<file path="src/rtl/rsqrt_arbiter_if.sv">
`default_nettype none
// +--------------------------------------------------------------------------+
// | rsqrt_arbiter_if : requester-side and core-side bus of rsqrt_arbiter     |
// | Rev 1.0                                                                  |
// +--------------------------------------------------------------------------+
interface rsqrt_arbiter_if #(
    parameter int N_REQ = 4
);
    logic [N_REQ-1:0]   i_req;
    logic [8*N_REQ-1:0] i_data;
    logic [N_REQ-1:0]   o_gnt;
    logic [N_REQ-1:0]   o_done;
    logic [31:0]        o_result;
    logic               o_err;
    logic               o_busy;
    logic               o_core_enb;
    logic [7:0]         o_core_data;
    logic               i_core_valid;
    logic [31:0]        i_core_data;

    // The arbiter itself.
    modport slave (
        input  i_req, i_data, i_core_valid, i_core_data,
        output o_gnt, o_done, o_result, o_err, o_busy, o_core_enb, o_core_data
    );

    // Requesters plus the reciprocal_sqrt core, seen from outside the arbiter.
    modport master (
        output i_req, i_data, i_core_valid, i_core_data,
        input  o_gnt, o_done, o_result, o_err, o_busy, o_core_enb, o_core_data
    );
endinterface
`default_nettype wire

</file>
<file path="src/rtl/rsqrt_arbiter.sv">
`default_nettype none
// +--------------------------------------------------------------------------+
// | rsqrt_arbiter : round-robin sharing of one reciprocal_sqrt core          |
// | Rev 1.0                                                                  |
// +--------------------------------------------------------------------------+
module rsqrt_arbiter #(
    parameter int N_REQ   = 4,
    parameter int TIMEOUT = 64
) (
    input  wire logic      i_clk,
    input  wire logic      i_rst,
    rsqrt_arbiter_if.slave bus
);
    localparam int c_PTR_W = (N_REQ > 1) ? $clog2(N_REQ) : 1;
    localparam int c_CNT_W = (TIMEOUT > 1) ? $clog2(TIMEOUT) : 1;

    localparam logic [1:0] c_IDLE  = 2'd0;
    localparam logic [1:0] c_ISSUE = 2'd1;
    localparam logic [1:0] c_WAIT  = 2'd2;
    localparam logic [1:0] c_DONE  = 2'd3;

    localparam logic [c_CNT_W-1:0] c_CNT_LAST = c_CNT_W'(TIMEOUT - 1);
    localparam logic [c_PTR_W-1:0] c_IDX_LAST = c_PTR_W'(N_REQ - 1);
    localparam logic [N_REQ-1:0]   c_ONE      = {{(N_REQ-1){1'b0}}, 1'b1};

    logic [1:0]         state_q,  state_d;
    logic [c_PTR_W-1:0] rr_q,     rr_d;
    logic [c_PTR_W-1:0] owner_q,  owner_d;
    logic [c_CNT_W-1:0] cnt_q,    cnt_d;
    logic [N_REQ-1:0]   gnt_q,    gnt_d;
    logic [N_REQ-1:0]   done_q,   done_d;
    logic [31:0]        result_q, result_d;
    logic               err_q,    err_d;
    logic               busy_q,   busy_d;
    logic               enb_q,    enb_d;
    logic [7:0]         cdata_q,  cdata_d;

    logic               w_any;
    logic [c_PTR_W-1:0] w_pick;

    // Round-robin pick: first pass covers indices at/after the pointer,
    // second pass wraps around to the ones below it.
    always_comb begin
        w_any  = 1'b0;
        w_pick = '0;
        for (int j = 0; j < N_REQ; j++) begin
            if (!w_any && bus.i_req[j] && (c_PTR_W'(j) >= rr_q)) begin
                w_any  = 1'b1;
                w_pick = c_PTR_W'(j);
            end
        end
        for (int j = 0; j < N_REQ; j++) begin
            if (!w_any && bus.i_req[j]) begin
                w_any  = 1'b1;
                w_pick = c_PTR_W'(j);
            end
        end
    end

    always_ff @(posedge i_clk) begin
        if (!i_rst) begin
            state_q  <= c_IDLE;
            rr_q     <= '0;
            owner_q  <= '0;
            cnt_q    <= '0;
            gnt_q    <= '0;
            done_q   <= '0;
            result_q <= '0;
            err_q    <= 1'b0;
            busy_q   <= 1'b0;
            enb_q    <= 1'b0;
            cdata_q  <= '0;
        end else begin
            state_q  <= state_d;
            rr_q     <= rr_d;
            owner_q  <= owner_d;
            cnt_q    <= cnt_d;
            gnt_q    <= gnt_d;
            done_q   <= done_d;
            result_q <= result_d;
            err_q    <= err_d;
            busy_q   <= busy_d;
            enb_q    <= enb_d;
            cdata_q  <= cdata_d;
        end
    end

    always_comb begin
        state_d = state_q;
        case (state_q)
            c_IDLE:  if (w_any) state_d = c_ISSUE;
            c_ISSUE: state_d = bus.i_core_valid ? c_DONE : c_WAIT;
            c_WAIT:  if (bus.i_core_valid || (cnt_q == c_CNT_LAST)) state_d = c_DONE;
            c_DONE:  state_d = c_IDLE;
            default: state_d = c_IDLE;
        endcase
    end

    // Valid is tested before the counter so a result landing on the last
    // WAIT cycle is still delivered rather than reported as a timeout.
    always_comb begin
        rr_d     = rr_q;
        owner_d  = owner_q;
        cnt_d    = cnt_q;
        gnt_d    = '0;
        done_d   = '0;
        enb_d    = 1'b0;
        cdata_d  = cdata_q;
        result_d = result_q;
        err_d    = err_q;
        busy_d   = (state_d != c_IDLE);
        case (state_q)
            c_IDLE: begin
                if (w_any) begin
                    owner_d = w_pick;
                    gnt_d   = c_ONE << w_pick;
                    enb_d   = 1'b1;
                    cdata_d = bus.i_data[{w_pick, 3'b000} +: 8];
                end
            end
            c_ISSUE: begin
                cnt_d = '0;
                if (bus.i_core_valid) begin
                    result_d = bus.i_core_data;
                    err_d    = 1'b0;
                    done_d   = c_ONE << owner_q;
                end
            end
            c_WAIT: begin
                if (bus.i_core_valid) begin
                    result_d = bus.i_core_data;
                    err_d    = 1'b0;
                    done_d   = c_ONE << owner_q;
                end else if (cnt_q == c_CNT_LAST) begin
                    result_d = '0;
                    err_d    = 1'b1;
                    done_d   = c_ONE << owner_q;
                end else begin
                    cnt_d = cnt_q + 1'b1;
                end
            end
            c_DONE: begin
                rr_d = (owner_q == c_IDX_LAST) ? '0 : owner_q + 1'b1;
            end
            default: ;
        endcase
    end

    assign bus.o_gnt       = gnt_q;
    assign bus.o_done      = done_q;
    assign bus.o_result    = result_q;
    assign bus.o_err       = err_q;
    assign bus.o_busy      = busy_q;
    assign bus.o_core_enb  = enb_q;
    assign bus.o_core_data = cdata_q;

endmodule
`default_nettype wire

</file>
<file path="src/flat_wrapper.sv">
// flat-port wrapper written by rule: the top's interface ports become plain ports
module rsqrt_arbiter_flat 
#(
    parameter int N_REQ   = 4,
    parameter int TIMEOUT = 64
)
  (i_clk, i_rst, bus_i_req, bus_i_data, bus_i_core_valid, bus_i_core_data, bus_o_gnt, bus_o_done, bus_o_result, bus_o_err, bus_o_busy, bus_o_core_enb, bus_o_core_data);
  rsqrt_arbiter_if #(.N_REQ(N_REQ)) bus_i ();
  input  wire logic i_clk;
  input  wire logic i_rst;
  input wire logic [$bits(bus_i.i_req)-1:0] bus_i_req;
  input wire logic [$bits(bus_i.i_data)-1:0] bus_i_data;
  input wire logic [$bits(bus_i.i_core_valid)-1:0] bus_i_core_valid;
  input wire logic [$bits(bus_i.i_core_data)-1:0] bus_i_core_data;
  output wire logic [$bits(bus_i.o_gnt)-1:0] bus_o_gnt;
  output wire logic [$bits(bus_i.o_done)-1:0] bus_o_done;
  output wire logic [$bits(bus_i.o_result)-1:0] bus_o_result;
  output wire logic [$bits(bus_i.o_err)-1:0] bus_o_err;
  output wire logic [$bits(bus_i.o_busy)-1:0] bus_o_busy;
  output wire logic [$bits(bus_i.o_core_enb)-1:0] bus_o_core_enb;
  output wire logic [$bits(bus_i.o_core_data)-1:0] bus_o_core_data;
  assign bus_i.i_req = bus_i_req;
  assign bus_i.i_data = bus_i_data;
  assign bus_i.i_core_valid = bus_i_core_valid;
  assign bus_i.i_core_data = bus_i_core_data;
  assign bus_o_gnt = bus_i.o_gnt;
  assign bus_o_done = bus_i.o_done;
  assign bus_o_result = bus_i.o_result;
  assign bus_o_err = bus_i.o_err;
  assign bus_o_busy = bus_i.o_busy;
  assign bus_o_core_enb = bus_i.o_core_enb;
  assign bus_o_core_data = bus_i.o_core_data;
  rsqrt_arbiter #(.N_REQ(N_REQ), .TIMEOUT(TIMEOUT)) u_core (.i_clk(i_clk), .i_rst(i_rst), .bus(bus_i));
endmodule
</file>
<file path="config.mk">
export PLATFORM = ihp-sg13g2
export DESIGN_NAME = rsqrt_arbiter_flat
export DESIGN_NICKNAME = d
export VERILOG_FILES = /design/src/rtl/rsqrt_arbiter_if.sv /design/src/rtl/rsqrt_arbiter.sv /design/src/flat_wrapper.sv
export SDC_FILE = /design/constraint.sdc
export NUM_CORES = 1
export LEC_CHECK = 0
export ABC_AREA = 0
export CAP_MARGIN = 0
export CORE_ASPECT_RATIO = 0.9
export CORE_MARGIN = 24
export CORE_UTILIZATION = 50
export DETAILED_ROUTE_END_ITERATION = 6
export DONT_BUFFER_PORTS = 1
export PLACE_DENSITY = 0.68
export REMOVE_ABC_BUFFERS = 1
export SLEW_MARGIN = 30
export SYNTH_ARGS = -nofsm -noshare
export SYNTH_HDL_FRONTEND = slang
export SYNTH_SLANG_ARGS = --single-unit
export TNS_END_PERCENT = 30
</file>
<file path="constraint.sdc">
create_clock -name i_clk -period 1.75 [get_ports i_clk]
set_clock_uncertainty 0.15 [all_clocks]
set_input_delay 0.175 -clock i_clk [delete_from_list [all_inputs] [get_ports i_clk]]
set_output_delay 0.175 -clock i_clk [all_outputs]
set_load 0.05 [all_outputs]
</file>
==> results of run 1 <==
worst max path at each step:
stage | startpoint | slack (ns) | end | cells after the start
after global routing | u_core.state_q[0]$_SDFF_PN0_ | 0.03 | u_core.bus.o_core_data[6]$_SDFFE_PN0P_ | 9
after floorplan | u_core.cnt_q[0]$_SDFFE_PN0P_ | -0.12 | u_core.bus.o_result[0]$_SDFFE_PN0P_ | 5
final | u_core.rr_q[1]$_SDFFE_PN0P_ | 0.11 | u_core.bus.o_core_data[6]$_SDFFE_PN0P_ | 7
after CTS | u_core.rr_q[1]$_SDFFE_PN0P_ | 0.05 | u_core.bus.o_core_data[3]$_SDFFE_PN0P_ | 7
after global placement | u_core.state_q[0]$_SDFF_PN0_ | 0.30 | u_core.bus.o_result[10]$_SDFFE_PN0P_ | 6
after detailed placement | u_core.cnt_q[0]$_SDFFE_PN0P_ | 0.16 | u_core.bus.o_result[26]$_SDFFE_PN0P_ | 6
state kept, by name (all words and copies together), names as in the netlist:
| name | count |
|---|---|
| u_core.owner_q | 2 |
| u_core.bus.o_result | 32 |
| u_core.bus.o_core_enb | 1 |
| u_core.bus.o_done | 4 |
| u_core.rr_q | 2 |
| u_core.bus.o_gnt | 4 |
| u_core.state_q | 2 |
| u_core.bus.o_err | 1 |
| u_core.bus.o_busy | 1 |
| u_core.bus.o_core_data | 8 |
| u_core.cnt_q | 6 |
critical path: stages, from the launching register on:
cell and delay, ns:
dfrbpq_2 0.22, nor2b_1 0.09, a22oi_1 0.21, buf_1 0.16
nand3_1 0.10, a221oi_1 0.13, dlygate4sd3_1 0.40, or3_1 0.07
cell type report:
cell class                      count  area [um2]  share of cell area (%)
Tie cell                           63         457                    6.05
Timing Repair Buffer              107        1410                    18.6
Clock inverter                      1        5.44                  0.0720
Inverter                           45         250                    3.31
Clock buffer                       17         392                    5.19
Multi-Input combinational cell    193        1950                    25.9
Sequential cell                    63        3090                    40.9
routing by layer:
layer   part of all wire, %  vias up  GRT usage (%)
Metal1                    -     1451              -
Metal4                  3.6        2          0.290
Metal5                 0.10        -              0
Metal2                   50     1362           21.0
Metal3                   47      106           14.0
per-stage QoR:
step	instances	instance area, um2
after floorplan	364	5750
after global placement	396	5980
after detailed placement	396	5980
after CTS	482	7490
after global routing	489	7560
final	489	7560
cells by family after synthesis:
| group | share of synthesized area [%] |
|---|---|
| other cells | 0.132 |
| buf+inv | 8.34 |
| flops | 56.1 |
| compound gates | 18.9 |
| simple gates | 16.1 |
| xor+xnor | 0.527 |
power by group through the flow:
stage          Clock [W]  Sequential [W]  Combinational, W
2_1_floorplan          0         0.00256          0.000276
3_3_place_gp           0         0.00261          0.000371
3_5_place_dp           0         0.00262          0.000384
4_1_cts          0.00113         0.00260          0.000485
5_1_grt          0.00119         0.00261          0.000572
6_report         0.00112         0.00259          0.000515
cell usage in the layout, fill, tap and decap left out, drive strengths merged:
master / n
a21o: 9
a21oi: 13
a221oi: 12
a22oi: 35
and2: 9
buf: 55
dfrbpq: 63
dlygate4sd3: 69
inv: 46
nand2: 17
nand2b: 4
nand3: 19
nand3b: 9
nand4: 3
nor2: 16
nor2b: 7
nor3: 2
nor4: 2
o21ai: 26
or2: 2
or3: 5
or4: 1
tiehi: 63
xnor2: 1
xor2: 1
repair_timing:
action                                  4_1_cts  5_1_grt
endpoints found under the setup margin        0        5
endpoints found under the hold margin        57        1
setup buffers                                 0        6
hold buffers                                 68        1
gates resized for setup                       0        5
==> flow_summary.yaml, run 1 <==
clocking:
  path_clk_slew_ns: 0.03
  cts_tree: "done"
  h-tree-depth: 4
  clockBufferDepth: 2
  cts.sinks: 63
  clock_latency_ns: 0.33
  cts_made_buffers: 17
  root_buffer: "buf_4"
synth:
  synth_flop_cell: "dfrbpq_1"
  ys_ff_latch: 63
  synth_common_cells: "dfrbpq_1 (63), inv_1 (44), a22oi_1 (35), o21ai_1 (26), nand3_1 (19)"
  yosysMostFrequentCell: "dfrbpq_1"
  netlist_instances: 323
  synth_top_area_share_pct: 56.1
  ys_types: 31
  ys_seq_area_share_pct: 56.1
  ys_warn_count: 1
  synth_area_leader_cell: "dfrbpq_1"
  postSynthAreaPerCell_um2: 17.0
  synth_area_um2: 5500
  synthTopCellsByArea: "dfrbpq_1 (56%), a22oi_1 (6.9%), inv_1 (4.4%)"
sta:
  fin_ws_ns: 0.106
  fin_crit_sh_pct: 93.9
  setup_tns_ns: 0
  rsz0062_at_grt: "no"
  worst_slew_pin_slew_ns: 0.277
  min_period_ns: 1.64
  slew_violations: 0
  setup_viol: 0
  fmax_mhz: 608
  report.final.hold_viol_count: 0
  worst_hold_slack_ns: 0.0121
  relSlewSlack_pct: 89.0
  drv_fanout: 1
drt:
  via_per_inst: 5.97
  num_vias: 2921
  drc_errors: 0
  wl_metal2_um: 7260
  wire_per_inst_um: 30.0
  wl_metal3_um: 6870
  postRouteAntennaNets: 0
  dr.pass1.iters: 4
  metal4_length_um: 526
  wl_um: 14700
  drtIter0Drc: 242
setup_path:
  worstSetupStartpointType: "flop"
  critPathCaptureType: "flop"
  reg2reg_slack_ns: 0.11
  critPathArrivalTime_ns: 1.71
  rr_worst_depth: 7
  r2r_start: "u_core.rr_q[1]$_SDFFE_PN0P_"
  cp_max_fo: 8
  cp.required_ns: 1.82
  r2r-end: "u_core.bus.o_core_data[6]$_SDFFE_PN0P_"
  crit_type: "reg -> reg"
placed_design:
  routabilityCongestion: 0.581
  numPortBuffers: 0
  dp_hpwl_um: 10000
  post-place-ws_ns: 0.161
floorplanning:
  io_pins: 122
  core-area_um2: 10400
  dieArea_um2: 23400
  taps: 0
  dieWidth_um: 159
  die_h_um: 148
  initial_core_util_pct: 52.8
  rows: 25
grt:
  grt_pass1_wl_um: 22100
  antenna_found_initial: 0
  grt_usage_pct: 8.60
  grt_overflow: 0
  grt_pass1_vias: 2951
  grt_max_degree: 17
min_path:
  hold_depth: 4
  hold_class: "in -> reg"
  hp-start: "bus_i_core_valid"
  worst_hold_path.endpoint: "u_core.bus.o_result[29]$_SDFFE_PN0P_"
pwr:
  p_int_w: 0.00314
  netSwitchingFraction_pct: 25.6
  p_clk_share_pct: 26.4
  combPwrFrac_pct: 12.2
  p_switching_w: 0.00108
  ir_drop_v: 0.00681
  p_leak_nw: 236
  power_frac_seq_pct: 61.4
  power.total_w: 0.00422
  power_density_nw_per_um2: 559
layout:
  drive_gt1_share_pct: 5.93
  n_antenna_cell: 0
  final_util_pct: 72.4
  nets: 561
  syn_to_final_growth_pct: 37.3
  fillers: 465
job:
  max_cap_violations: 0
status:
  status: "finished, violations left"
  violations: "fanout limit"
(Power assumes the default switching activity.)
==> run 2: changes to the inputs <==
==> constraint.sdc (replaced) <==
create_clock -name i_clk -period 1.6 [get_ports i_clk]
set_clock_uncertainty 0.15 [all_clocks]
set_input_delay 0.16 -clock i_clk [delete_from_list [all_inputs] [get_ports i_clk]]
set_output_delay 0.16 -clock i_clk [all_outputs]
set_load 0.05 [all_outputs]
==> flow_summary.yaml, run 2 (synthesis results as in run 1) <==
pwr:
  ir_drop_v: 0.00768
  power.total_w: 0.00460
  power_density_nw_per_um2: 607
  p_leak_nw: 235
drt:
  metal4_length_um: 776
  wl_um: 15200
  top_layer: "Metal4"
  wl_metal3_um: 6500
  dr.pass1.iters: 4
  postRouteAntennaNets: 0
  drtIter0Drc: 301
  drc_errors: 0
  wire_per_inst_um: 31.0
  via_per_inst: 6.00
  wl_metal2_um: 7950
  num_vias: 2947
layout:
  n_antenna_cell: 0
  largest_reg_flops: 32
  drive_gt1_share_pct: 5.50
  syn_to_final_growth_pct: 37.8
  fillers: 455
  final_common_cell: "dlygate4sd3_1"
  layout_common_cells: "dlygate4sd3_1 (71), dfrbpq_1 (63), tiehi (63)"
  nets: 563
setup_path:
  critPathCaptureType: "flop"
  critical_path_buf_inv_count: 3
  rr_worst_depth: 7
  cp.required_ns: 1.65
  crit_family: "compound AO/OA/AOI/OAI gates"
  slowest_delay_ns: 0.22
  critPathArrivalTime_ns: 1.53
  cp_max_fo: 8
  r2r_start: "u_core.cnt_q[2]$_SDFFE_PN0P_"
  worstSetupStartpointType: "flop"
  crit_type: "reg -> reg"
  path_cells: "nand4_1, o21ai_1, a221oi_1, buf_2, buf_1, a22oi_1, inv_1"
  reg2reg_slack_ns: 0.12
  r2r-end: "u_core.bus.o_result[9]$_SDFFE_PN0P_"
  cp_slowest_cell: "dfrbpq_1"
placed_design:
  routabilityCongestion: 0.576
  dp_hpwl_um: 10100
  post-place-ws_ns: 0.0190
  numPortBuffers: 0
sta:
  slew_violations: 0
  report.final.hold_viol_count: 0
  fin_ws_ns: 0.119
  relSlewSlack_pct: 88.3
  fmax_mhz: 675
  worst_slew_pin_slew_ns: 0.294
  setup_viol: 0
  min_period_ns: 1.48
  drv_fanout: 1
  worst_hold_slack_ns: 0.0249
  rsz0062_at_grt: "no"
  fin_crit_sh_pct: 92.5
clocking:
  clock_latency_ns: 0.33
  h-tree-depth: 4
  cts_tree: "done"
  root_buffer: "buf_4"
  clockBufferDepth: 2
  cts.sinks: 63
  path_clk_slew_ns: 0.03
  cts_made_buffers: 17
min_path:
  hold_class: "in -> reg"
  hp-start: "bus_i_core_valid"
  hold_depth: 4
  worst_hold_path.endpoint: "u_core.bus.o_result[15]$_SDFFE_PN0P_"
grt:
  grt_max_degree: 17
  grt_pass1_vias: 2934
  grt_overflow: 0
  grt_pass1_wl_um: 22900
  antenna_found_initial: 0
  grt_usage_pct: 8.89
floorplanning:
  core-area_um2: 10400
  rows: 25
  die_h_um: 148
  taps: 0
  dieWidth_um: 159
  initial_core_util_pct: 52.8
  io_pins: 122
  dieArea_um2: 23400
status:
  status: "finished, violations left"
  violations: "fanout limit"
job:
  max_cap_violations: 0
run 2: cell count changes in the layout (fill, tap and decap cells not counted):
cell	before	now
and2_2	1	0
buf_1	35	34
dlygate4sd3_1	69	71
dfrbpq_1	61	63
and2_1	8	9
buf_2	3	4
dfrbpq_2	2	0
run 2: cell type report:
type / count / area, um2 / area share, %
Clock inverter: 1 / 5.44 / 0.0718
Sequential cell: 63 / 3090 / 40.7
Multi-Input combinational cell: 193 / 1950 / 25.7
Inverter: 45 / 250 / 3.30
Timing Repair Buffer: 109 / 1440 / 19.0
Clock buffer: 17 / 392 / 5.17
Tie cell: 63 / 457 / 6.03
run 2: repair_timing:
action / CTS / global route
gates resized for setup: 0 / 3
setup buffers: 0 / 6
endpoints found under the hold margin: 59 / 0
hold buffers: 71 / 0
endpoints found under the setup margin: 0 / 32
run 2: how the worst max path moves through the flow:
stage                                       startpoint                                   end  slack [ns]  depth (start not counted)
after floorplan           u_core.cnt_q[0]$_SDFFE_PN0P_   u_core.bus.o_result[0]$_SDFFE_PN0P_       -0.27                          5
after global placement    u_core.cnt_q[1]$_SDFFE_PN0P_  u_core.bus.o_result[10]$_SDFFE_PN0P_        0.11                          6
after detailed placement  u_core.cnt_q[1]$_SDFFE_PN0P_  u_core.bus.o_result[20]$_SDFFE_PN0P_        0.02                          6
after CTS                 u_core.cnt_q[1]$_SDFFE_PN0P_  u_core.bus.o_result[20]$_SDFFE_PN0P_       0.002                          6
after global routing      u_core.state_q[0]$_SDFF_PN0_  u_core.bus.o_result[28]$_SDFFE_PN0P_       0.001                          6
final                     u_core.cnt_q[2]$_SDFFE_PN0P_   u_core.bus.o_result[9]$_SDFFE_PN0P_        0.12                          7
run 2: metal layers:
| metal | vias up | GRT usage [%] |
|---|---|---|
| Metal1 | 1448 | - |
| Metal2 | 1372 | 23.3 |
| Metal3 | 127 | 13.3 |
| Metal4 | 0 | 0.232 |
| Metal5 | - | 0 |
run 2: metrics by stage:
stage	instances	area [um2]	setup TNS, ns	utilization, %
floorplan	364	5750	-8.34	-
global placement	396	5980	0	57.3
detailed placement	396	5980	0	57.3
CTS	485	7540	0	72.2
global route	491	7590	0	72.7
finish	491	7590	0	72.7
run 2: worst reg2reg max path, stage delays in order (launching register included):
cell      delay, ns
dfrbpq_1       0.22
nand4_1        0.18
o21ai_1        0.16
a221oi_1       0.10
buf_2          0.15
buf_1          0.16
a22oi_1        0.16
inv_1          0.07
run 2: power breakdown:
group          internal (W)  total, W  switching (W)
clock              0.000753   0.00119       0.000441
combinational      0.000260  0.000576       0.000316
sequential          0.00242   0.00283       0.000416
total               0.00343   0.00460        0.00117
==> run 3: changes to the inputs <==
==> constraint.sdc (replaced) <==
create_clock -name i_clk -period 1.9 [get_ports i_clk]
set_clock_uncertainty 0.15 [all_clocks]
set_input_delay 0.19 -clock i_clk [delete_from_list [all_inputs] [get_ports i_clk]]
set_output_delay 0.19 -clock i_clk [all_outputs]
set_load 0.05 [all_outputs]
==> flow_summary.yaml, run 3 (synthesis results as in run 1) <==
setup_path:
  slowest_delay_ns: 0.38
  rr_worst_depth: 8
  path_cells: "nand2b_1, a21oi_2, buf_1, buf_1, o21ai_1, a21o_1, dlygate4sd3_1, nand3b_1"
  crit_type: "reg -> reg"
  worstSetupStartpointType: "flop"
  critPathArrivalTime_ns: 1.84
  crit_top_cell: "buf_1"
  reg2reg_slack_ns: 0.11
  r2r_start: "u_core.rr_q[0]$_SDFFE_PN0P_"
  cp_slowest_cell: "dlygate4sd3_1"
  cp_max_fo: 8
  r2r-end: "u_core.bus.o_core_data[0]$_SDFFE_PN0P_"
  critPathCaptureType: "flop"
  crit_family: "buffers and inverters"
  critical_path_buf_inv_count: 3
  cp.required_ns: 1.95
placed_design:
  routabilityCongestion: 0.574
  dp_hpwl_um: 10200
  dp_cells: 391
  numPortBuffers: 0
clocking:
  cts_tree: "done"
  cts_made_buffers: 17
  h-tree-depth: 4
  cts.sinks: 63
  root_buffer: "buf_4"
  path_clk_slew_ns: 0.03
  clockBufferDepth: 2
  clock_latency_ns: 0.32
layout:
  n_antenna_cell: 0
  layout_common_cells: "dlygate4sd3_1 (66), dfrbpq_1 (63), tiehi (63)"
  syn_to_final_growth_pct: 35.7
  fillers: 452
  nets: 551
  final_common_cell: "dlygate4sd3_1"
  drive_gt1_share_pct: 5.85
  stdcell_count: 479
  largest_reg_flops: 32
drt:
  wire_per_inst_um: 29.8
  postRouteAntennaNets: 0
  wl_um: 14300
  top_layer: "Metal4"
  wl_metal3_um: 6520
  metal4_length_um: 441
  num_vias: 2892
  drtIter0Drc: 207
  drc_errors: 0
  wl_metal2_um: 7310
  via_per_inst: 6.04
  dr.pass1.iters: 4
status:
  violations: "fanout limit"
  status: "finished, violations left"
job:
  max_cap_violations: 0
grt:
  grt_max_degree: 17
  grt_pass1_vias: 2865
  grt_usage_pct: 8.25
  grt_overflow: 0
  grt_pass1_wl_um: 21300
  antenna_found_initial: 0
pwr:
  ir_drop_v: 0.00552
  p_leak_nw: 243
  power_density_nw_per_um2: 516
  power.total_w: 0.00385
floorplanning:
  taps: 0
  die_h_um: 148
  initial_core_util_pct: 52.8
  core-area_um2: 10400
  dieArea_um2: 23400
  io_pins: 122
  rows: 25
  dieWidth_um: 159
sta:
  relSlewSlack_pct: 84.0
  fmax_mhz: 560
  slew_violations: 0
  setup_tns_ns: 0
  min_period_ns: 1.79
  setup_viol: 0
  rsz0062_at_grt: "no"
  drv_fanout: 1
  fin_crit_sh_pct: 94.1
  report.final.hold_viol_count: 0
  worst_slew_pin_slew_ns: 0.402
min_path:
  hp-start: "i_rst"
  worst_hold_path.endpoint: "u_core.bus.o_result[29]$_SDFFE_PN0P_"
  hold_class: "in -> reg"
  hold_depth: 3
-- run 3: changes by cell type in the layout (fill, tap and decap cells not counted), sizes merged --
cell,delta
dlygate4sd3,-5
buf,-7
-- run 3: area by class of cell --
class	instances	area, um2	area share [%]
clock buffers	17	392	5.25
repair buffers	97	1320	17.7
inverters	45	250	3.35
multi-input cells	193	1950	26.2
flip-flops and latches	63	3090	41.3
tie cells	63	457	6.12
clock inverters	1	5.44	0.0729
-- run 3: what timing repair did --
action	in CTS	in global routing
setup buffers	0	4
resized for setup	0	2
hold endpoints to repair	55	0
endpoints found under the setup margin	0	5
hold buffers	66	0
-- run 3: routing by layer --
| metal | up-vias | GRT usage, % |
|---|---|---|
| Metal2 | 1366 | 20.7 |
| Metal1 | 1428 | - |
| Metal3 | 98 | 13.2 |
| Metal5 | - | 0 |
| Metal4 | 0 | 0 |
-- run 3: power by group --
| part | internal, W | switching [W] | total, W |
|---|---|---|---|
| clock network | 0.000634 | 0.000363 | 0.000997 |
| logic | 0.000214 | 0.000251 | 0.000465 |
| registers | 0.00204 | 0.000353 | 0.00239 |
-- run 3: worst reg2reg max path, stage delays in order (launching register included) --
cell	delay [ns]
dfrbpq_1	0.23
nand2b_1	0.13
a21oi_2	0.19
buf_1	0.23
buf_1	0.13
o21ai_1	0.07
a21o_1	0.12
dlygate4sd3_1	0.38
nand3b_1	0.05
-- run 3: how the worst max path moves through the flow --
stage	start	end	slack [ns]	cells after the start
floorplan	u_core.cnt_q[0]$_SDFFE_PN0P_	u_core.bus.o_result[0]$_SDFFE_PN0P_	0.03	5
global placement	u_core.cnt_q[4]$_SDFFE_PN0P_	u_core.bus.o_result[25]$_SDFFE_PN0P_	0.38	8
detailed placement	u_core.rr_q[1]$_SDFFE_PN0P_	u_core.bus.o_core_data[2]$_SDFFE_PN0P_	0.30	7
CTS	u_core.rr_q[1]$_SDFFE_PN0P_	u_core.bus.o_core_data[5]$_SDFFE_PN0P_	0.02	7
global route	u_core.rr_q[0]$_SDFFE_PN0P_	u_core.bus.o_core_data[5]$_SDFFE_PN0P_	0.03	8
finish	u_core.rr_q[0]$_SDFFE_PN0P_	u_core.bus.o_core_data[0]$_SDFFE_PN0P_	0.11	8
-- run 3: stage by stage --
step / setup WS, ns / instance area [um2] / utilization (%) / hold slack (ns)
6_report: 0.113 / 7470 / 71.6 / 0.0179
5_1_grt: 0.0302 / 7470 / 71.6 / 0.00742
2_1_floorplan: 0.0345 / 5750 / - / 0.118
3_3_place_gp: 0.375 / 5960 / 57.1 / 0.135
4_1_cts: 0.0227 / 7440 / 71.3 / 0.00376
3_5_place_dp: 0.304 / 5960 / 57.1 / 0.134
